Note: the PDK is modified. The flow below ran on IHP SG13G2 with a modified .lib file, in which the cells' delays, pin capacitances and power were randomly rescaled. The results are therefore not those of the original IHP SG13G2. The other PDK files (.lef, .gds, wire RC) are unchanged.

<file path="src/rtl/multi_slow_clock.sv">
// Multi-channel clock divider / tick generator. Each channel produces a registered
// square-wave enable and a one-cycle terminal-count tick in the clkIn domain.
module multi_slow_clock #(
  parameter int NUM_CH      = 2,
  parameter int CNT_WIDTH   = 32,
  parameter int DEFAULT_DIV = 25000000
) (
  input  logic                 clkIn,
  input  logic                 reset,
  input  logic [NUM_CH-1:0]    enable,
  input  logic                 syncAll,
  input  logic                 divLoad,
  input  logic [2:0]           divSel,
  input  logic [CNT_WIDTH-1:0] divValue,
  output logic [NUM_CH-1:0]    clkOut,
  output logic [NUM_CH-1:0]    tick,
  output logic [NUM_CH-1:0]    pendingLoad
);

  localparam logic [CNT_WIDTH-1:0] DEF_DIV = CNT_WIDTH'(DEFAULT_DIV);

  genvar gi;
  generate
    for (gi = 0; gi < NUM_CH; gi++) begin : g_ch
      logic [CNT_WIDTH-1:0] counter_q, counter_d;
      logic [CNT_WIDTH-1:0] active_q, active_d;
      logic [CNT_WIDTH-1:0] shadow_q, shadow_d;
      logic                 pend_q, pend_d;
      logic                 clk_q, clk_d;
      logic                 tick_q, tick_d;
      logic                 load_hit;

      // Out-of-range divSel never matches any channel, so those loads vanish.
      assign load_hit = divLoad && (divSel == 3'(gi));

      always_comb begin
        counter_d = counter_q;
        active_d  = active_q;
        shadow_d  = shadow_q;
        pend_d    = pend_q;
        clk_d     = clk_q;
        tick_d    = 1'b0;
        if (syncAll) begin
          counter_d = '0;
          clk_d     = 1'b0;
          // A same-edge load is captured first, then applied with the realignment.
          if (load_hit) begin
            shadow_d = divValue;
            active_d = divValue;
            pend_d   = 1'b0;
          end else if (pend_q) begin
            active_d = shadow_q;
            pend_d   = 1'b0;
          end
        end else if (!enable[gi]) begin
          counter_d = '0;
          if (pend_q) begin
            active_d = shadow_q;
            pend_d   = 1'b0;
          end
          if (load_hit) begin
            shadow_d = divValue;
            pend_d   = 1'b1;
          end
        end else begin
          if (counter_q == active_q) begin
            counter_d = '0;
            tick_d    = 1'b1;
            clk_d     = ~clk_q;
            if (pend_q) begin
              active_d = shadow_q;
              pend_d   = 1'b0;
            end
          end else begin
            counter_d = counter_q + 1'b1;
          end
          // Applied after the terminal so a coincident load waits for the next one.
          if (load_hit) begin
            shadow_d = divValue;
            pend_d   = 1'b1;
          end
        end
      end

      always_ff @(posedge clkIn) begin
        if (reset) begin
          counter_q <= '0;
          active_q  <= DEF_DIV;
          shadow_q  <= DEF_DIV;
          pend_q    <= 1'b0;
          clk_q     <= 1'b0;
          tick_q    <= 1'b0;
        end else begin
          counter_q <= counter_d;
          active_q  <= active_d;
          shadow_q  <= shadow_d;
          pend_q    <= pend_d;
          clk_q     <= clk_d;
          tick_q    <= tick_d;
        end
      end

      assign clkOut[gi]      = clk_q;
      assign tick[gi]        = tick_q;
      assign pendingLoad[gi] = pend_q;
    end
  endgenerate

endmodule
</file>
<file path="config.mk">
export PLATFORM = ihp-sg13g2
export DESIGN_NAME = multi_slow_clock
export DESIGN_NICKNAME = d
export VERILOG_FILES = /design/src/rtl/multi_slow_clock.sv
export SDC_FILE = /design/constraint.sdc
export NUM_CORES = 1
export LEC_CHECK = 0
export ABC_CLOCK_PERIOD_IN_PS = 2000
export BUFFER_PORTS_ARGS = -buffer_cell sg13g2_buf_2
export CORE_ASPECT_RATIO = 0.75
export CORE_MARGIN = 24
export CORE_UTILIZATION = 61
export CTS_CLUSTER_SIZE = 7
export DETAILED_ROUTE_END_ITERATION = 12
export LIB_FILES = /design/modified/sg13g2_stdcell_typ_1p20V_25C.lib
export PLACE_DENSITY = 0.84
export SLEW_MARGIN = 20
export SYNTH_ARGS = -nofsm -noshare
export SYNTH_HDL_FRONTEND = slang
export SYNTH_SLANG_ARGS = --single-unit
</file>
<file path="constraint.sdc">
create_clock -name clkIn -period 2 [get_ports clkIn]
set_input_delay 0 -clock clkIn [delete_from_list [all_inputs] [get_ports clkIn]]
set_output_delay 0 -clock clkIn [all_outputs]
set_load 0.05 [all_outputs]
</file>
<file path="ihp-sg13g2_excerpts/config.mk">
# Some lines of ihp-sg13g2/config.mk
# The design's config.mk overrides what is set with ?=.
export DONT_USE_CELLS += \
sg13g2_lgcp_1 \
sg13g2_sighold \
sg13g2_slgcp_1 \
sg13g2_dfrbp_2
export MIN_ROUTING_LAYER    ?= Metal2
export MAX_ROUTING_LAYER    ?= Metal5
</file>
<file path="ihp-sg13g2_excerpts/tech.lef">
# Some lines of ihp-sg13g2/lef/sg13g2_tech.lef
LAYER Metal1
  TYPE ROUTING ;
  DIRECTION HORIZONTAL ;
  PITCH 0.42 ;
  WIDTH 0.16 ;
END Metal1
LAYER Metal2
  TYPE ROUTING ;
  DIRECTION VERTICAL ;
  PITCH 0.48 ;
  WIDTH 0.20 ;
END Metal2
LAYER Metal3
  TYPE ROUTING ;
  DIRECTION HORIZONTAL ;
  PITCH 0.42 ;
  WIDTH 0.20 ;
END Metal3
LAYER Metal4
  TYPE ROUTING ;
  DIRECTION VERTICAL ;
  PITCH 0.48 ;
  WIDTH 0.20 ;
END Metal4
LAYER Metal5
  TYPE ROUTING ;
  DIRECTION HORIZONTAL ;
  PITCH 0.42 ;
  WIDTH 0.20 ;
END Metal5
# Some lines of ihp-sg13g2/lef/sg13g2_stdcell.lef
SITE CoreSite
  CLASS CORE ;
  SIZE 0.48 BY 3.78 ;
END CoreSite
</file>
<file path="ihp-sg13g2_excerpts/setRC.tcl">
# Some lines of ihp-sg13g2/setRC.tcl
# kohm/um and pF/um, for estimates until the routed wires are extracted.
set_layer_rc -layer Metal2 -resistance 2.53519E-03 -capacitance 1.69121E-04
set_layer_rc -layer Metal3 -resistance 1.54329E-03 -capacitance 1.82832E-04
set_layer_rc -layer Metal4 -resistance 6.31424E-04 -capacitance 1.66454E-04
set_layer_rc -layer Metal5 -resistance 6.84051E-04 -capacitance 8.57431E-05
set_wire_rc -signal -resistance 2.07259E-03 -capacitance 1.73072E-04
set_wire_rc -clock -resistance 2.48603E-03 -capacitance 1.44812E-04
</file>
<file path="ihp-sg13g2_excerpts/modified/cells.lib">
/* modified .lib (not the original values) */
/* An excerpt, not the whole library; the values are the modified ones that the flow read. It holds,
   for a selection of cell families, the type with the most total area after synthesis of run 1. It
   also covers part of the worst setup path after layout of run 1. Some of that path's arcs have
   their delay table, with only the index points near the path's slews and loads. The other tables
   are samples, cut to their first index points. Everything else is left out. */
/* /design/modified/sg13g2_stdcell_typ_1p20V_25C.lib (modified) */
library (sg13g2_stdcell_typ_1p20V_25C) {
  delay_model : table_lookup;
  capacitive_load_unit (1,pf);
  leakage_power_unit : "1pW";
  time_unit : "1ns";
  voltage_unit : "1V";
  nom_voltage : 1.2;
  power_lut_template (POWER_7x7ds1) {
    variable_1 : input_transition_time;
    variable_2 : total_output_net_capacitance;
  }
  lu_table_template (TIMING_DELAY_7x7ds1) {
    variable_1 : input_net_transition;
    variable_2 : total_output_net_capacitance;
  }
  power_lut_template (passive_POWER_7x1ds1) {
    variable_1 : input_transition_time;
  }
  cell (sg13g2_a21oi_1) {
    area : 9.072;
    cell_leakage_power : 154.544;
    pin (Y) {
      direction : "output";
      function : "!((A1*A2)+B1)";
      max_capacitance : 0.3;
      timing () {
        related_pin : "A1";
        timing_sense : negative_unate;
        timing_type : combinational;
        cell_fall (TIMING_DELAY_7x7ds1) {
          index_1 ("0.174, 0.3294, 0.6408");
          index_2 ("0.0234, 0.039");
          values ( \
            "0.253751, 0.334906", \
            "0.323385, 0.417913", \
            "0.42728, 0.546578" \
          );
        }
      }
    }
    pin (A1) {
      direction : "input";
      capacitance : 0.00313448;
      rise_capacitance : 0.00310536;
      fall_capacitance : 0.0031636;
    }
    pin (A2) {
      direction : "input";
      capacitance : 0.00317147;
      rise_capacitance : 0.00321965;
      fall_capacitance : 0.00312329;
    }
    pin (B1) {
      direction : "input";
      capacitance : 0.00299342;
      rise_capacitance : 0.00306675;
      fall_capacitance : 0.0029201;
    }
  }
  cell (sg13g2_and3_1) {
    area : 12.7008;
    cell_leakage_power : 335.856;
    pin (X) {
      direction : "output";
      function : "(A*B*C)";
      max_capacitance : 0.3;
      timing () {
        related_pin : "A";
        timing_sense : positive_unate;
        timing_type : combinational;
        cell_rise (TIMING_DELAY_7x7ds1) {
          index_1 ("0.0186, 0.0966, 0.174");
          index_2 ("0.001, 0.0234, 0.039");
          values ( \
            "0.109678, 0.20192, 0.255555", \
            "0.148474, 0.241338, 0.295324", \
            "0.176716, 0.271452, 0.325465" \
          );
        }
      }
    }
    pin (A) {
      direction : "input";
      capacitance : 0.00324572;
      rise_capacitance : 0.00323661;
      fall_capacitance : 0.00325482;
    }
    pin (B) {
      direction : "input";
      capacitance : 0.00321844;
      rise_capacitance : 0.00327236;
      fall_capacitance : 0.00316453;
    }
    pin (C) {
      direction : "input";
      capacitance : 0.00322877;
      rise_capacitance : 0.00329806;
      fall_capacitance : 0.00315949;
    }
  }
  cell (sg13g2_buf_1) {
    area : 7.2576;
    cell_leakage_power : 254.832;
    pin (X) {
      direction : "output";
      function : "A";
      max_capacitance : 0.3;
      timing () {
        related_pin : "A";
        timing_sense : positive_unate;
        timing_type : combinational;
        cell_fall (TIMING_DELAY_7x7ds1) {
          index_1 ("0.0966, 0.174, 0.3294, 0.6408");
          index_2 ("0.001, 0.0234, 0.039");
          values ( \
            "0.0564177, 0.0938098, 0.116876", \
            "0.0695779, 0.107886, 0.131025", \
            "0.0875985, 0.128429, 0.151504", \
            "0.111322, 0.1566, 0.179698" \
          );
        }
      }
    }
    pin (A) {
      direction : "input";
      capacitance : 0.00310084;
      rise_capacitance : 0.00314104;
      fall_capacitance : 0.00306065;
    }
  }
  cell (sg13g2_dfrbpq_1) {
    area : 48.9888;
    cell_leakage_power : 995.506;
    pin (Q) {
      direction : "output";
      function : "IQ";
      max_capacitance : 0.3;
      timing () {
        related_pin : "CLK";
        timing_sense : non_unate;
        timing_type : rising_edge;
        cell_rise (TIMING_DELAY_7x7ds1) {
          index_1 ("0.0186, 0.0966");
          index_2 ("0.0234, 0.039");
          values ( \
            "0.268083, 0.320495", \
            "0.314239, 0.366792" \
          );
        }
      }
    }
    pin (CLK) {
      direction : "input";
      capacitance : 0.00315744;
      rise_capacitance : 0.00338506;
      fall_capacitance : 0.00289187;
      internal_power () {
        rise_power (passive_POWER_7x1ds1) {
          index_1 ("0.0186, 0.0966");
          values ( \
            "0.00905838, 0.00874161" \
          );
        }
      }
    }
    pin (D) {
      direction : "input";
      capacitance : 0.00161837;
      rise_capacitance : 0.00160686;
      fall_capacitance : 0.00162988;
    }
    pin (RESET_B) {
      direction : "input";
      capacitance : 0.00579879;
      rise_capacitance : 0.00581011;
      fall_capacitance : 0.00578935;
    }
    ff (IQ,IQN) {
      clear : "RESET_B'";
      clocked_on : "CLK";
      next_state : "D";
    }
  }
  cell (sg13g2_inv_1) {
    area : 5.4432;
    cell_leakage_power : 171.369;
    pin (Y) {
      direction : "output";
      function : "!(A)";
      max_capacitance : 0.3;
      timing () {
        related_pin : "A";
        timing_sense : negative_unate;
        timing_type : combinational;
        cell_rise (TIMING_DELAY_7x7ds1) {
          index_1 ("0.0186, 0.0966, 0.174");
          index_2 ("0.001, 0.0234");
          values ( \
            "0.0234438, 0.0967825", \
            "0.0454101, 0.145212", \
            "0.0563836, 0.183574" \
          );
        }
      }
    }
    pin (A) {
      direction : "input";
      capacitance : 0.0028101;
      rise_capacitance : 0.00286082;
      fall_capacitance : 0.0027594;
    }
  }
  cell (sg13g2_mux2_1) {
    area : 18.144;
    cell_leakage_power : 603.531;
    pin (X) {
      direction : "output";
      function : "(!S*A0)+(S*A1)";
      max_capacitance : 0.3;
      timing () {
        related_pin : "A0";
        timing_sense : positive_unate;
        timing_type : combinational;
        cell_rise (TIMING_DELAY_7x7ds1) {
          index_1 ("0.0186, 0.0966");
          index_2 ("0.001, 0.0234");
          values ( \
            "0.0629876, 0.119291", \
            "0.0913016, 0.14787" \
          );
        }
      }
    }
    pin (A0) {
      direction : "input";
      capacitance : 0.00294738;
      rise_capacitance : 0.00299239;
      fall_capacitance : 0.00290236;
    }
    pin (A1) {
      direction : "input";
      capacitance : 0.00305769;
      rise_capacitance : 0.00310251;
      fall_capacitance : 0.00301286;
    }
    pin (S) {
      direction : "input";
      capacitance : 0.00535333;
      rise_capacitance : 0.00540239;
      fall_capacitance : 0.00530427;
    }
  }
  cell (sg13g2_nand2_1) {
    area : 7.2576;
    cell_leakage_power : 162.491;
    pin (Y) {
      direction : "output";
      function : "!(A*B)";
      max_capacitance : 0.3;
      internal_power () {
        related_pin : "B";
        rise_power (POWER_7x7ds1) {
          index_1 ("0.0186, 0.0966");
          index_2 ("0.001, 0.0234, 0.039");
          values ( \
            "0.00145779, 0.00156805, 0.00154961", \
            "0.00134379, 0.00146632, 0.0014702" \
          );
        }
      }
    }
    pin (A) {
      direction : "input";
      capacitance : 0.00343426;
      rise_capacitance : 0.00348389;
      fall_capacitance : 0.00338462;
    }
    pin (B) {
      direction : "input";
      capacitance : 0.00354396;
      rise_capacitance : 0.00368428;
      fall_capacitance : 0.00340364;
    }
  }
  cell (sg13g2_nand4_1) {
    area : 10.8864;
    pin (Y) {
      direction : "output";
      function : "!(A*B*C*D)";
      max_capacitance : 0.3;
      timing () {
        related_pin : "C";
        timing_sense : negative_unate;
        timing_type : combinational;
        cell_fall (TIMING_DELAY_7x7ds1) {
          index_1 ("0.174, 0.3294, 0.6408");
          index_2 ("0.001, 0.0234, 0.039");
          values ( \
            "0.100666, 0.256799, 0.358166", \
            "0.122374, 0.295193, 0.399796", \
            "0.151572, 0.360644, 0.47446" \
          );
        }
      }
    }
    pin (A) {
      direction : "input";
      capacitance : 0.00341653;
      rise_capacitance : 0.00345394;
      fall_capacitance : 0.0033791;
    }
    pin (B) {
      direction : "input";
      capacitance : 0.0035823;
      rise_capacitance : 0.00369731;
      fall_capacitance : 0.00346729;
    }
    pin (C) {
      direction : "input";
      capacitance : 0.00360459;
      rise_capacitance : 0.00373472;
      fall_capacitance : 0.00347447;
    }
    pin (D) {
      direction : "input";
      capacitance : 0.00356921;
      rise_capacitance : 0.00371431;
      fall_capacitance : 0.00342413;
    }
  }
  cell (sg13g2_nor2_1) {
    area : 7.2576;
    cell_leakage_power : 161.701;
    pin (Y) {
      direction : "output";
      function : "!(A+B)";
      max_capacitance : 0.3;
    }
    pin (A) {
      direction : "input";
      capacitance : 0.00307109;
      rise_capacitance : 0.0030423;
      fall_capacitance : 0.00309987;
    }
    pin (B) {
      direction : "input";
      capacitance : 0.00294825;
      rise_capacitance : 0.0030227;
      fall_capacitance : 0.00287379;
    }
  }
  cell (sg13g2_nor4_1) {
    area : 10.8864;
    pin (Y) {
      direction : "output";
      function : "!(A+B+C+D)";
      max_capacitance : 0.3;
      timing () {
        related_pin : "B";
        timing_sense : negative_unate;
        timing_type : combinational;
        cell_rise (TIMING_DELAY_7x7ds1) {
          index_1 ("0.0186, 0.0966, 0.174");
          index_2 ("0.001, 0.0234");
          values ( \
            "0.110973, 0.377816", \
            "0.136035, 0.404107", \
            "0.152795, 0.425111" \
          );
        }
      }
    }
    pin (A) {
      direction : "input";
      capacitance : 0.00301662;
      rise_capacitance : 0.00298192;
      fall_capacitance : 0.0030513;
    }
    pin (B) {
      direction : "input";
      capacitance : 0.00303303;
      rise_capacitance : 0.00302381;
      fall_capacitance : 0.00304224;
    }
    pin (C) {
      direction : "input";
      capacitance : 0.00300205;
      rise_capacitance : 0.00301603;
      fall_capacitance : 0.00298806;
    }
    pin (D) {
      direction : "input";
      capacitance : 0.00286092;
      rise_capacitance : 0.0029537;
      fall_capacitance : 0.00276814;
    }
  }
  cell (sg13g2_o21ai_1) {
    area : 9.072;
    cell_leakage_power : 155.767;
    pin (Y) {
      direction : "output";
      function : "!((A1+A2)*B1)";
      max_capacitance : 0.3;
      timing () {
        related_pin : "A1";
        timing_sense : negative_unate;
        timing_type : combinational;
        cell_rise (TIMING_DELAY_7x7ds1) {
          index_1 ("0.0186, 0.0966");
          index_2 ("0.001, 0.0234");
          values ( \
            "0.0494627, 0.165484", \
            "0.0705577, 0.189464" \
          );
        }
      }
    }
    pin (A1) {
      direction : "input";
      capacitance : 0.00498989;
      rise_capacitance : 0.00512699;
      fall_capacitance : 0.0048528;
    }
    pin (A2) {
      direction : "input";
      capacitance : 0.00494409;
      rise_capacitance : 0.00522076;
      fall_capacitance : 0.00466742;
    }
    pin (B1) {
      direction : "input";
      capacitance : 0.00475025;
      rise_capacitance : 0.00488344;
      fall_capacitance : 0.00461707;
    }
  }
  cell (sg13g2_or3_1) {
    area : 12.7008;
    cell_leakage_power : 248.723;
    pin (X) {
      direction : "output";
      function : "(A+B+C)";
      max_capacitance : 0.3;
      timing () {
        related_pin : "A";
        timing_sense : positive_unate;
        timing_type : combinational;
        cell_rise (TIMING_DELAY_7x7ds1) {
          index_1 ("0.0186, 0.0966, 0.174");
          index_2 ("0.001, 0.0234");
          values ( \
            "0.0581008, 0.118977", \
            "0.0948978, 0.156129", \
            "0.119915, 0.182129" \
          );
        }
      }
    }
    pin (A) {
      direction : "input";
      capacitance : 0.00285365;
      rise_capacitance : 0.00286529;
      fall_capacitance : 0.00284203;
    }
    pin (B) {
      direction : "input";
      capacitance : 0.00278039;
      rise_capacitance : 0.00282082;
      fall_capacitance : 0.00273997;
    }
    pin (C) {
      direction : "input";
      capacitance : 0.00264339;
      rise_capacitance : 0.00274933;
      fall_capacitance : 0.00253746;
    }
  }
  cell (sg13g2_tiehi) {
    area : 7.2576;
    cell_leakage_power : 73.1633;
    pin (L_HI) {
      direction : "output";
      function : "1";
    }
  }
  cell (sg13g2_xnor2_1) {
    area : 14.5152;
    cell_leakage_power : 338.895;
    pin (Y) {
      direction : "output";
      function : "!(A^B)";
      max_capacitance : 0.3;
      timing () {
        related_pin : "B";
        timing_sense : non_unate;
        timing_type : combinational;
        cell_rise (TIMING_DELAY_7x7ds1) {
          index_1 ("0.0966, 0.174");
          index_2 ("0.001, 0.0234, 0.039");
          values ( \
            "0.0792111, 0.227034, 0.321863", \
            "0.0978465, 0.263022, 0.358868" \
          );
        }
      }
      internal_power () {
        related_pin : "B";
        rise_power (POWER_7x7ds1) {
          index_1 ("0.0186, 0.0966");
          index_2 ("0.001, 0.0234");
          values ( \
            "0.00532962, 0.00530747", \
            "0.0051037, 0.00520933" \
          );
        }
      }
    }
    pin (A) {
      direction : "input";
      capacitance : 0.00573423;
      rise_capacitance : 0.00576808;
      fall_capacitance : 0.00570037;
    }
    pin (B) {
      direction : "input";
      capacitance : 0.00519008;
      rise_capacitance : 0.0052118;
      fall_capacitance : 0.00516835;
    }
  }
}
</file>
(results with the modified .lib)
[Cells and area after synthesis of run 1, for the excerpt's cell types]
Cells by type
  dfrbpq_1: number 198, area of all instances 9699.8 µm²
  nand2_1: number 180, area of all instances 1306.4 µm²
  xnor2_1: number 87, area of all instances 1262.8 µm²
  nor2_1: number 89, area of all instances 645.9 µm²
  buf_1: number 78, area of all instances 566.1 µm²
  o21ai_1: number 59, area of all instances 535.2 µm²
  nand4_1: number 46, area of all instances 500.8 µm²
  a21oi_1: number 55, area of all instances 499.0 µm²
  or3_1: number 21, area of all instances 266.7 µm²
  nor4_1: number 24, area of all instances 261.3 µm²
  mux2_1: number 12, area of all instances 217.7 µm²
  inv_1: number 29, area of all instances 157.9 µm²
  and3_1: number 9, area of all instances 114.3 µm²
  tiehi: number 1, area of all instances 7.3 µm²
  other types (21): number 263, area of all instances 2884.0 µm²
  all cells: number 1151, area of all instances 18925.1 µm²

[Cell delays on the worst setup path of the routed design of run 1]
Loads are pin plus wire capacitance. Wire resistance can move a delay away from a plain table lookup.
Start of the path
  kind: reg2reg
  launch clock arrival: 0.2663 ns
Arcs
  dfrbpq_1: pins CLK -> Q, edge in and out rise -> rise, input wire delay 0.0000 ns, input slew 0.0196 ns, load 0.0248 pF, cell delay 0.2732 ns, arrival at the output 0.5394 ns
  xnor2_1: pins B -> Y, edge in and out rise -> rise, input wire delay 0.0005 ns, input slew 0.1290 ns, load 0.0191 pF, cell delay 0.2124 ns, arrival at the output 0.7524 ns
  nand4_1: pins C -> Y, edge in and out rise -> fall, input wire delay 0.0004 ns, input slew 0.2003 ns, load 0.0122 pF, cell delay 0.1840 ns, arrival at the output 0.9368 ns
  nor4_1: pins B -> Y, edge in and out fall -> rise, input wire delay 0.0002 ns, input slew 0.1428 ns, load 0.0087 pF, cell delay 0.2390 ns, arrival at the output 1.1760 ns
  a21oi_1: pins A1 -> Y, edge in and out rise -> fall, input wire delay 0.0001 ns, input slew 0.2092 ns, load 0.0361 pF, cell delay 0.3378 ns, arrival at the output 1.5139 ns
  buf_1: pins A -> X, edge in and out fall -> fall, input wire delay 0.0009 ns, input slew 0.2855 ns, load 0.0193 pF, cell delay 0.1150 ns, arrival at the output 1.6298 ns
  nor2b_1: pins B_N -> Y, edge in and out fall -> fall, input wire delay 0.0002 ns, input slew 0.0483 ns, load 0.0057 pF, cell delay 0.0831 ns, arrival at the output 1.7131 ns
  nor4_1: pins C -> Y, edge in and out fall -> rise, input wire delay 0.0000 ns, input slew 0.0448 ns, load 0.0078 pF, cell delay 0.1868 ns, arrival at the output 1.8999 ns
At the end point
  arrival time: 1.9000 ns
  data required time: 2.0642 ns
  slack: 0.1642 ns

(results with the modified .lib)
==> impl.org, run 1 <==
** Die
- The floorplan step set the die height to ~200 um.
- Measured along the x axis, the die boundary spans between 200 and 300 um.
- Overall die area :: 50400 um2
- For this configuration, the core starts out at a cell density of 63.2%.
- Row count :: 39
- During tapcell insertion the tool placed 0 well taps.
- Io pins :: 47
- CORE AREA :: 29900 um2

** Timing
- Setup repair after global routing missed its margin :: false
- The max-slew violation count came to 0.
- The count of endpoints failing hold in the final timing report is 0.
- Number of max-fanout violations in the final report :: 1
- Final period util :: between 90% and 100%
- Headroom to the max-slew limit came out at 82.7%.
- Final setup violating endpoints :: 0
- Sum of negative setup slack :: 0 ns
- Based on the critical path, the design can be clocked at up to roughly 0.54 GHz.
- Max Clock Skew :: between 0.005 and 0.006 ns
- For the pin with the worst max-slew slack, the measured transition is approximately 0.43 ns.
- Final Critical Period :: ~1.8 ns

** Worst setup path
- Tracing the worst setup path back leads to its startpoint at g_ch[1].counter_q[4].
- Most frequent CP cell :: nor4_1
- Reg2reg start :: g_ch[1].counter_q[4]
- Crit path cell chain :: xnor2_1 -> nand4_1 -> nor4_1 -> a21oi_1 -> buf_1 -> nor2b_1 -> nor4_1
- Worst path slowest cell :: a21oi_1
- STA classifies the critical path startpoint as a register.
- Worst R2R End :: g_ch[1].active_q[7]
- Register-to-register path setup slack :: 0.16 ns
- The worst setup path is of the register to register kind.
- For the worst setup path, the data required time is 2.06 ns.
- Measured in cells, the most critical reg-to-reg path has a length of 7.
- Maximum single-stage delay on the critical path :: between 0.3 and 0.4 ns
- STA classifies the critical path endpoint as a register.
- STA puts the critical path data arrival time at 1.90 ns.
- Max FO, Critical Path :: 6

** Run status
- Violated checks :: max-fanout violations
- The run finished, with violations left.

** Power
- Cell leakage power :: between 900 and 1000 nW
- Peak supply drop :: 15.2 mV
- In this run the power density over the cells is 360 nW/um2.

** Min path
- Along the worst hold path, the cell count comes to 5.
- Worst hold path class :: input port to register
- Critical hold path startpoint :: divSel[0]
- Endpoint, Worst Hold :: g_ch[0].pend_q

** Drt
- Wire segments on Metal4 add up to 1.58 mm in the final route.
- Post-route DRC :: 0
- The first routing iteration left 533 violations.
- After detailed routing, the average wire length per cell comes to 25.2 um.
- Length of routed wiring on Metal2 :: 19.3 mm
- Dividing the detail-routed via count by the number of cells gives a little under 6.
- In this run the remaining antenna-violating nets after routing total 0.
- Total via count in the routed design :: 8866
- Summed over all layers, the routed wires come to approximately 38 mm.
- Metal3 wire len :: about 17 mm
- The first TritonRoute pass finished after 4 iterations.

** Finish
- Antenna fix cells :: 0
- At the end of the flow the core is filled with cells to between 70% and 80%.
- Fraction of layout instances using a drive strength above 1 :: 8.07%
- After routing the design area is 23000 um2.
- Counting the fill cells in the layout gives about 1200.
- Compared with the post-synthesis result, the final layout area differs by 21.6%.
- Post-layout net count :: 1537

** Placement
- Input and output buffers added on the ports amount to 46.
- Hpwl dp :: approximately 28 mm
- Total cell area at the placement stage :: 20900 um2
- GPL Wtd Cong :: a little over 0.5

** Clock tree
- Count of buffers added by post-CTS timing repair for setup :: 0
- Clock latency on the worst-skew pair, taken at its later pin, is 0.27 ns.
- Clock-pin slew was measured on the worst setup and hold paths at roughly 0.020 ns.
- H-tree levels :: 5
- TritonCTS built the clock tree.
- Buffer cell driving the clock tree root :: buf_8
- Number of buffers inserted during clock tree synthesis :: 49
- The clock passes through at most 3 buffers.
- Clock tree synthesis found a total of 198 sinks.

** Yosys
- Summing the areas of all xor and xnor instances in the mapped netlist gives 9.66% of the synthesized area.
- List of most frequent post-synthesis cells :: dfrbpq_1, nand2_1, nor2_1, xnor2_1, buf_1
- In this run, synthesis produced a sequential element count of roughly 200.
- Post-synthesis cell area :: 18900 um2
- The synthesized netlist devotes 25.6% of its cell area to simple gates.
- For this run, the number of Yosys warnings is 1.
- Syn_area_per_cell :: 16.4 um2
- The cell count after synthesis came out at between 1000 and 1500.
- Most frequently used cell type in the post-synthesis netlist :: dfrbpq_1
- Library cell occupying the most area in the post-synthesis netlist :: dfrbpq_1
- Of the post-synthesis cell area, the dominant cell type holds 51.3%.
- Measured against the total synthesized area, the mux share comes to 1.15%.
- After synthesis, the largest family of logic cells by area is simple AND/OR/NAND/NOR gates.
- Summing the areas of all compound-gate instances in the mapped netlist gives under 10% of the synthesized area.
- After synthesis, the cell types taking the most area are dfrbpq_1, nand2_1, xnor2_1.
- After synthesis, the netlist uses 35 different library cells.
- Top_reg_cell synth :: dfrbpq_1
- Sequential elements use 51.3% of the synthesized area.

** Global routing
- The first global-routing pass estimated just under 60 mm of wire.
- Global routing finished with a remaining overflow of 0.
- Global routing used 10.0% of the available tracks across all layers.
- Pin count of the biggest net entering global routing :: 17
- Via count of the first global-routing pass :: 8955
- The initial antenna violation count is 0.

** Flow run
- Max-cap check violation count :: 0
timing repair:
action,CTS,global route
gates resized for setup,0,0
hold buffers,37,0
endpoints found under the hold margin,114,0
kinds of logic after synthesis:
logic type,after synthesis
simple gates,547
flops,198
compound gates,151
xor+xnor,126
buf+inv,116
mux,12
other cells,1
flip-flops by register name, summed over array words and instances, names as in the netlist:
signal	count
g_ch.active_q	64
g_ch.pend_q	2
g_ch.clk_q	2
g_ch.tick_q	2
g_ch.shadow_q	64
g_ch.counter_q	64
worst max-delay path by stage:
stage                     cells after the start  slack (ns)                    end
after floorplan                               8        0.53  g_ch[1].counter_q[25]
after global placement                        8        0.35   g_ch[0].active_q[21]
after detailed placement                      7        0.27    g_ch[1].active_q[7]
after CTS                                     8        0.23   g_ch[0].active_q[13]
after global routing                          7        0.06    g_ch[1].active_q[7]
final                                         7        0.16    g_ch[1].active_q[7]
critical path, delay by kind of cell, from the launching register on:
kind	cells	cell delay [ns]
AO/OA/AOI/OAI	1	0.34
XOR/XNOR	1	0.21
flip-flops	1	0.27
AND/OR/NAND/NOR	4	0.69
buffers and inverters	1	0.12
report_power, final:
part           internal (mW)  switching (mW)
Combinational          0.130           0.266
Sequential              4.38          0.0372
Clock                   2.05            1.42
layer usage:
metal / track usage, % / vias up / part of all wire [%]
Metal2: 24.3 / 4003 / 51
Metal3: 16.4 / 284 / 45
Metal1: - / 4575 / -
Metal5: 0 / - / 0.058
Metal4: 0.307 / 4 / 4.2
through the flow:
stage	cells	power (mW)	worst slack, ns	hold slack (ns)
after global routing	1500	8.49	0.0550	0.0699
final	1500	8.28	0.164	0.0838
after floorplan	1348	4.64	0.530	0.108
after detailed placement	1408	4.78	0.275	0.191
after CTS	1500	8.27	0.229	0.0275
after global placement	1408	4.77	0.351	0.181
cells in the final DEF (no fill, tap or decap):
master / netlist / routed
buf_8: 0 / 35
tiehi: 1 / 198
and2_1: 9 / 9
buf_2: 6 / 51
nor2b_1: 22 / 22
mux2_1: 12 / 12
a21oi_1: 55 / 55
nand3_1: 59 / 59
nor3_1: 43 / 43
a221oi_1: 12 / 12
nor2_2: 12 / 12
nor4_1: 24 / 24
dfrbpq_1: 198 / 198
inv_1: 29 / 29
dlygate4sd3_1: 0 / 37
xor2_1: 39 / 39
a22oi_1: 24 / 24
o21ai_1: 59 / 59
buf_16: 1 / 16
nor4_2: 2 / 2
and2_2: 1 / 1
nor2_1: 89 / 89
a21o_1: 1 / 1
or2_1: 9 / 9
and3_2: 2 / 2
nand2b_1: 4 / 4
and4_2: 1 / 1
or3_1: 21 / 21
xnor2_1: 87 / 87
nand4_1: 46 / 46
nand2_1: 180 / 180
and4_1: 5 / 5
nor3_2: 1 / 1
buf_1: 78 / 100
and3_1: 9 / 9
nand3b_1: 8 / 8
final cells by class:
type / instances / area (um2) / area share [%]
flip-flops and latches: 198 / 9700 / 42.2
repair buffers: 184 / 1800 / 7.81
multi-input cells: 836 / 8370 / 36.4
tie cells: 198 / 1440 / 6.25
inverters: 29 / 158 / 0.686
clock buffers: 55 / 1550 / 6.73
Power figures use the tool's default switching activity.
==> run 2, diff against run 1 <==
- CORE_ASPECT_RATIO: 0.75 -> 1.75
(results with the modified .lib)
==> run 2 against run 1 <==
The flow still finishes with violations (max-fanout violations). Sequential share of layout area hardly changed. Sequential cell count unchanged. Clock power about the same. Non-clock buffer count is 2 higher. Routed wire length grew 2.1%. Critical path depth rose by 1. Critical endpoint is now g_ch[1].active_q[25]. Largest cell class unchanged.
==> impl.org, run 2 (synthesis gave the netlist of run 1 again) <==
** Global routing
- Total global routing overflow :: 0
- Across every metal layer, demand over resource in global routing totals between 10% and 20%.
- Entering global routing, the biggest net connects 17 pins.
- The number of global-route vias before repair was 8861.
- The initial antenna violation count was 0.
- The first global-routing pass estimated 60.2 mm of wire.

** Worst setup path
- Grouping stages by cell kind, the critical path spends the most delay in simple AND/OR/NAND/NOR gates.
- Worst setup EP type :: register
- Type of the worst setup path :: register to register
- Among all stages on the critical path, the largest delay is contributed by a21oi_1.
- The signal on the critical path passes through xnor2_1 -> nand4_1 -> nor4_1 -> a21oi_1 -> buf_1 -> buf_1 -> nor2b_1 -> nor4_1.
- Of all nets on the critical path, the largest fanout is 8.
- Reg2reg start :: g_ch[1].counter_q[16]
- Data required time at the worst endpoint :: 2.08 ns
- In this run the critical register-to-register path is captured at g_ch[1].active_q[25].
- CP Launch Type :: register
- The setup check on the worst reg-to-reg path leaves a slack of 0.17 ns.
- For the worst flop-to-flop path, the logic depth is 8.
- STA puts the critical path data arrival time at 1.91 ns.
- Together, buffers and inverters on the worst path number 2.
- Maximum single-stage delay on the critical path :: 0.30 ns

** Placement
- During placement, the flow inserted port buffers numbering 46.
- DP Worst Slack :: 0.225 ns
- Total cell area at the placement stage :: 20800 um2
- Placed insts :: around 1400
- Detailed placement ended at an HPWL of 28.9 mm.
- GPL Wtd Cong :: 0.517

** Drt
- Routed length per instance :: 25.7 um
- In this run, the number of DRC markers left after iteration 0 of detailed routing was between 800 and 900.
- For this block, the routed nets add up to 38.6 mm of wire.
- Using the TritonRoute via totals, the vias-per-cell ratio works out to 6.15.
- Remaining antenna violation count after routing :: 0
- Total via count in the routed design :: 9238
- Post-route DRC :: 0
- Pre-Repair DR Iteration Count :: 5

** Clock tree
- Clock-pin slew was measured on the worst setup and hold paths at around 0.02 ns.
- Cts repair resizes :: 0
- Clock tree synthesis inserted a total of between 40 and 50 buffers.
- Maximum count of clock buffers along a single path :: 3
- In this run the number of H-tree levels came out at 5.
- CTS tree :: done
- For the worst-skew pair, the clock arrives at the later sink with an insertion delay of 0.27 ns.
- Clk sink count :: 198
- Clock tree synthesis selected as its root buffer the cell buf_8.
- The number of setup buffers added after CTS is 0.

** Power
- Peak supply drop :: 7.78 mV
- Power spread over the standard cell area amounts to 361 nW/um2.
- Cell leakage power :: between 900 and 1000 nW
- Sum of internal, switching and leakage power :: 8.29 mW
- Per report_power, the combinational group accounts for 4.8% of the total.
- Power share of the sequential group :: 53.2%
- Power share of the clock group :: 42.0%
- Internal power comes to 6.55 mW.
- Net switching is between 20% and 30% of the power.
- In this run the power spent charging and discharging nets is around 1.7 mW.

** Die
- Overall die area :: 50900 um2
- Horizontal die dimension :: 181 um
- The floorplan has 60 rows.
- The die is 281 um tall.
- Once the floorplan was initialized, standard cells occupied a little over three fifths of the core.
- In this run the standard cell core region covers approximately 30000 um2.
- In this run the count of I/O pins placed on the die edge is 47.
- Tapcell Cnt :: 0

** Finish
- Combined flip-flop and latch cell area :: 9700 um2
- Post-layout net count :: 1539
- In the final layout, the registers with the most flip-flops are g_ch.active_q: 64 flops, g_ch.counter_q: 64 flops, g_ch.shadow_q: 64 flops.
- Area used by multi-input combinational logic :: 8370 um2
- The repair_antennas step left the layout with diodes totalling 0.
- Fraction of layout instances using a drive strength above 1 :: 8.12%
- Number of non-filler instances in the completed layout :: between 1500 and 2000
- For this run, the share of the core covered by cells in the final layout is 76.2%.
- Final non-filler cell area :: around 23000 um2
- Filler instances :: 1216
- In the layout the commonest cells are dfrbpq_1, tiehi, nand2_1, buf_1, nor2_1.
- From synthesis to final layout, the design area changed by 21.4%.

** Timing
- Sum of negative setup slack :: 0 ns
- Setup violations remaining at the end of the flow were counted as 0.
- The worst pin sits at a relative slew slack of 85.7%.
- For the finished layout, the period the worst path requires is about 1.8 ns.
- Setup repair after global routing left no endpoint under its margin.
- Number of max-fanout violations in the final report :: 1
- For the pin with the worst max-slew slack, the measured transition is 0.359 ns.
- Across all setup checks in the final design, the least slack found is about 0.17 ns.
- Timing would allow up to 0.545 GHz.
- On the final layout, the worst hold slack is 0.0327 ns.
- Max Clock Skew :: between 0.006 and 0.007 ns
- Hold Vio Cnt, Final :: 0
- Count of final max-slew check failures :: 0
- The final critical path takes up ~92% of the cycle.

** Min path
- The startpoint identified for the worst hold timing path is syncAll.
- For hold timing, the worst endpoint is g_ch[0].tick_q.
- Worst hold path class :: input port to register
- The worst hold path passes through 4 cells.

** Run status
- The run finished, with violations left.
- Violated checks :: max-fanout violations

** Flow run
- Across the run, the number of max-cap violations was 0.
-- run 2: cell count changes in the layout (fill, tap and decap cells not counted), sizes merged --
cell	delta
buf	+3
dlygate4sd3	-1
-- run 2: what timing repair did --
action                                  4_1_cts  5_1_grt
endpoints found under the hold margin       114        0
hold buffers                                 36        0
endpoints found under the setup margin        0        0
-- run 2: how the worst max path moves through the flow --
stage          cells past startpoint  slack (ns)                    end                   from
2_1_floorplan                      8        0.53  g_ch[1].counter_q[25]   g_ch[1].counter_q[0]
3_3_place_gp                       8        0.23    g_ch[1].active_q[0]  g_ch[1].counter_q[16]
3_5_place_dp                       8        0.22   g_ch[1].active_q[17]  g_ch[1].counter_q[16]
4_1_cts                            8        0.21   g_ch[1].active_q[17]  g_ch[1].counter_q[16]
5_1_grt                            8        0.04    g_ch[1].active_q[9]  g_ch[1].counter_q[18]
6_report                           8        0.17   g_ch[1].active_q[25]  g_ch[1].counter_q[16]
-- run 2: per-layer routing --
layer / routed length (um) / global-route usage (%)
Metal5: 20 / 0
Metal4: 4080 / 1.76
Metal3: 13600 / 12.5
Metal2: 20900 / 28.5
-- run 2: cell type report --
type	count	share of cell area (%)
Clock buffer	55	6.73
Timing Repair Buffer	186	7.72
Inverter	29	0.687
Multi-Input combinational cell	836	36.4
Tie cell	198	6.25
Sequential cell	198	42.2
-- run 2: worst register-to-register path: cells and delay by family (launching register included) --
kind | cells | stage delay (ns)
compound gates | 1 | 0.30
xor+xnor | 1 | 0.23
buf+inv | 2 | 0.22
flops | 1 | 0.24
simple gates | 4 | 0.65
-- run 2: power by group through the flow --
stage | combinational, mW | clock [mW] | sequential [mW]
after CTS | 0.381 | 3.48 | 4.41
after global placement | 0.328 | 0 | 4.43
final | 0.395 | 3.48 | 4.41
after floorplan | 0.219 | 0 | 4.42
after detailed placement | 0.338 | 0 | 4.44
after global routing | 0.437 | 3.64 | 4.42
==> run 3, diff against run 2 <==
- CORE_UTILIZATION: 61 -> 62
- CTS_BUF_LIST: unset -> sg13g2_buf_4 sg13g2_buf_8
- PLACE_DENSITY: 0.84 -> 0.85
(results with the modified .lib)
==> run 3 against run 2 <==
The run still ends with max-fanout violations unresolved. Cell area decreased by 1.4%. Register-to-register slack about the same. Utilization decreased by 0.55 points. Largest cell class unchanged. Power decreased by 7.8%. Non-clock buffer count increased by 4. Highest routed layer unchanged. Fmax decreased by 0.67%. Clock power decreased by 19%. Hold slack improved by 0.038 ns. Count of clock-buffer cells in the layout decreased by 6. Combinational power decreased by 1%. Critical path depth unchanged. Die area decreased by 1.3%.
==> impl.org, run 3 (synthesis gave the netlist of run 1 again) <==
** Global routing
- Via count of the first global-routing pass :: between 8000 and 9000
- First-pass GRT wire length :: 60.0 mm
- Initial antenna violation count :: 0
- Summed over all layers, the global routing overflow is 0.
- Entering global routing, the biggest net connects 17 pins.
- Global routing consumed, over all layers together, 10.2% of the routing resources.

** Worst setup path
- Number of cells on the critical path :: 8
- STA classifies the critical path startpoint as a register.
- Reg2reg start :: g_ch[0].counter_q[12]
- Most frequent CP cell :: nand4_1
- Critical Path Source :: g_ch[0].counter_q[12]
- On the worst path, the slowest cell contributes a delay of 0.33 ns.
- The slowest stage of the critical path belongs to the cell a21o_1.
- Data arrives at the worst endpoint at 1.88 ns.
- In this design, the largest share of critical-path delay is due to simple AND/OR/NAND/NOR gates.
- Register-to-Register Path Depth :: 8
- The worst setup path is of the register to register kind.
- The critical path goes through xnor2_1 -> nand4_1 -> nor4_2 -> a21o_1 -> buf_2 -> buf_8 -> mux2_1 -> nand4_1.
- At the worst endpoint, the required time is 2.04 ns.
- The worst setup path is captured at a register.
- Register-to-register path setup slack :: 0.15 ns
- Of all nets on the critical path, the largest fanout is 8.
- Buf+Inv Stages, Crit Path :: 2
- End of the critical path :: g_ch[0].active_q[21]
- Worst R2R End :: g_ch[0].active_q[21]

** Finish
- Area used by multi-input combinational logic :: roughly 8400 um2
- Fraction of layout instances using a drive strength above 1 :: 7.97%
- Leading cell types in the layout, fill and taps excluded :: dfrbpq_1, tiehi, nand2_1, buf_1, nor2_1
- Area growth from synthesis to layout :: 19.7%
- Once layout is done, the placed cells without fillers occupy around 23000 um2.
- Post-layout net count :: 1543
- The largest registers in the layout are g_ch.active_q: 64 flops, g_ch.counter_q: 64 flops, g_ch.shadow_q: 64 flops.
- Antenna fix cells :: 0
- The finished layout holds 1506 standard cells, fillers aside.
- Filler instances :: 1282
- Combined flip-flop and latch cell area :: 9700 um2
- Final core occ :: 75.7%

** Timing
- Final Critical Period :: 1.85 ns
- Dividing the final minimum period by the clock period gives around 90%.
- Measured against its own limit, the worst slew margin works out to a little over four fifths.
- Setup violations remaining at the end of the flow were counted as 0.
- Max Clock Skew :: 0.00618 ns
- Fmax :: between 0.5 and 0.6 GHz
- Setup repair after global routing missed its margin :: false
- The max-fanout violation count came to 1.
- The max-slew violation count came to 0.
- At the pin with the least slew margin, the transition time is ~0.38 ns.
- Hold Vio Cnt, Final :: 0
- Sum of negative setup slack :: 0 ns
- Hold_ws :: 0.0705 ns
- Worst setup slack after layout :: 0.153 ns

** Power
- Power spread over the standard cell area amounts to 337 nW/um2.
- In this run, the clock network consumes 37.1% of the power.
- For this design the total switching power over the nets is between 1.5 and 2 mW.
- Combinational power share :: 5.1%
- Peak supply drop :: 3.81 mV
- Pint :: 6.04 mW
- The design draws 7.64 mW.
- Cell leakage power :: 928 nW
- In this run switching power makes up 20.9% of total power.
- Sequential cells account for roughly 58% of the total power.

** Clock tree
- Hold repair after CTS inserted 34 buffers.
- H-tree levels :: 5
- Cts repair resizes :: 0
- CTS tree :: done
- The number of setup buffers added after CTS is 0.
- Buffer cell driving the clock tree root :: buf_8
- The clock net in this run drives a total of between 150 and 200 sinks.
- Number of buffers inserted during clock tree synthesis :: 49
- Insertion delay of the later-clocked pin in the worst-skew pair :: 0.21 ns
- Register clock-pin slew on the reported worst setup and hold paths :: 0.02 ns
- In this run the deepest clock path goes through 3 buffers.

** Drt
- After detailed routing, the average wire length per cell comes to 25.4 um.
- Detailed routing placed a total of 13.4 mm of wire on Metal3.
- After detailed routing, no signal wire sits above Metal5.
- Total via count in the routed design :: 9233
- The routed design has between 30 and 40 mm of wire.
- Starting DRC count in detailed routing :: 710
- Detailed routing placed a total of 3.48 mm of wire on Metal4.
- Vias per cell :: ~6
- In the final routing, the length of wire on Metal2 measures between 20 and 25 mm.
- Pre-Repair DR Iteration Count :: 4
- The detail route stage leaves a number of antenna-violating nets equal to 0.
- For this run, design rule violations remaining after detail routing come to 0.

** Die
- Overall die area :: 50300 um2
- The core region is 29900 um2.
- In this run the vertical extent of the chip is around 280 um.
- Tapcell Cnt :: 0
- The initialized floorplan defines 60 standard-cell rows.
- The die is 180 um wide.
- Starting density of the core :: ~63%
- Io pins :: 47

** Placement
- Including well taps, the total number of placed cells is approximately 1400.
- Hpwl dp :: between 20 and 30 mm
- Input/output buffers :: 46
- GPL Wtd Cong :: a little under 0.5
- Total cell area at the placement stage :: 20900 um2
- DP Worst Slack :: 0.255 ns

** Flow run
- Max-cap check violation count :: 0

** Min path
- The worst hold path belongs to the class input port to register.

** Run status
- Status :: complete, but fails checks
- Violated checks :: max-fanout violations
## run 3: changes by cell type in the layout (fill, tap and decap cells not counted), sizes merged
| cell | before | now |
|---|---|---|
| dlygate4sd3 | 36 | 34 |
| inv | 29 | 35 |
## run 3: power by group through the flow
stage          sequential [mW]  clock [mW]  combinational, mW
3_5_place_dp              4.44           0              0.337
3_3_place_gp              4.44           0              0.329
2_1_floorplan             4.42           0              0.219
5_1_grt                   4.42        3.01              0.433
6_report                  4.41        2.83              0.391
4_1_cts                   4.41        2.84              0.378
## run 3: final cells by class
cell class | instances | share of cell area, %
inverter | 29 | 0.697
multi-input combinational | 836 | 36.9
tie | 198 | 6.34
timing repair buffer | 190 | 7.95
clock buffer | 49 | 5.10
clock inverter | 6 | 0.144
sequential | 198 | 42.8
## run 3: worst reg2reg max path, stage by stage, from the launching register on
cell      delay [ns]
dfrbpq_1        0.29
xnor2_1         0.23
nand4_1         0.17
nor4_2          0.25
a21o_1          0.33
buf_2           0.14
buf_8           0.07
mux2_1          0.09
nand4_1         0.12
## run 3: routing by layer
layer | up-vias | global-route usage [%]
Metal1 | 4590 | -
Metal2 | 4186 | 29.0
Metal3 | 455 | 12.6
Metal4 | 2 | 1.61
Metal5 | - | 0
## run 3: worst min path at each step
| stage | start | endpoint | slack [ns] | depth (start not counted) |
|---|---|---|---|---|
| 2_1_floorplan | enable[1] | g_ch[1].clk_q | 0.11 | 2 |
| 3_3_place_gp | enable[1] | g_ch[1].clk_q | 0.18 | 3 |
| 3_5_place_dp | enable[1] | g_ch[1].clk_q | 0.19 | 3 |
| 4_1_cts | reset | g_ch[1].shadow_q[23] | 0.05 | 3 |
| 5_1_grt | reset | g_ch[1].shadow_q[23] | 0.07 | 3 |
| 6_report | reset | g_ch[1].shadow_q[23] | 0.07 | 3 |
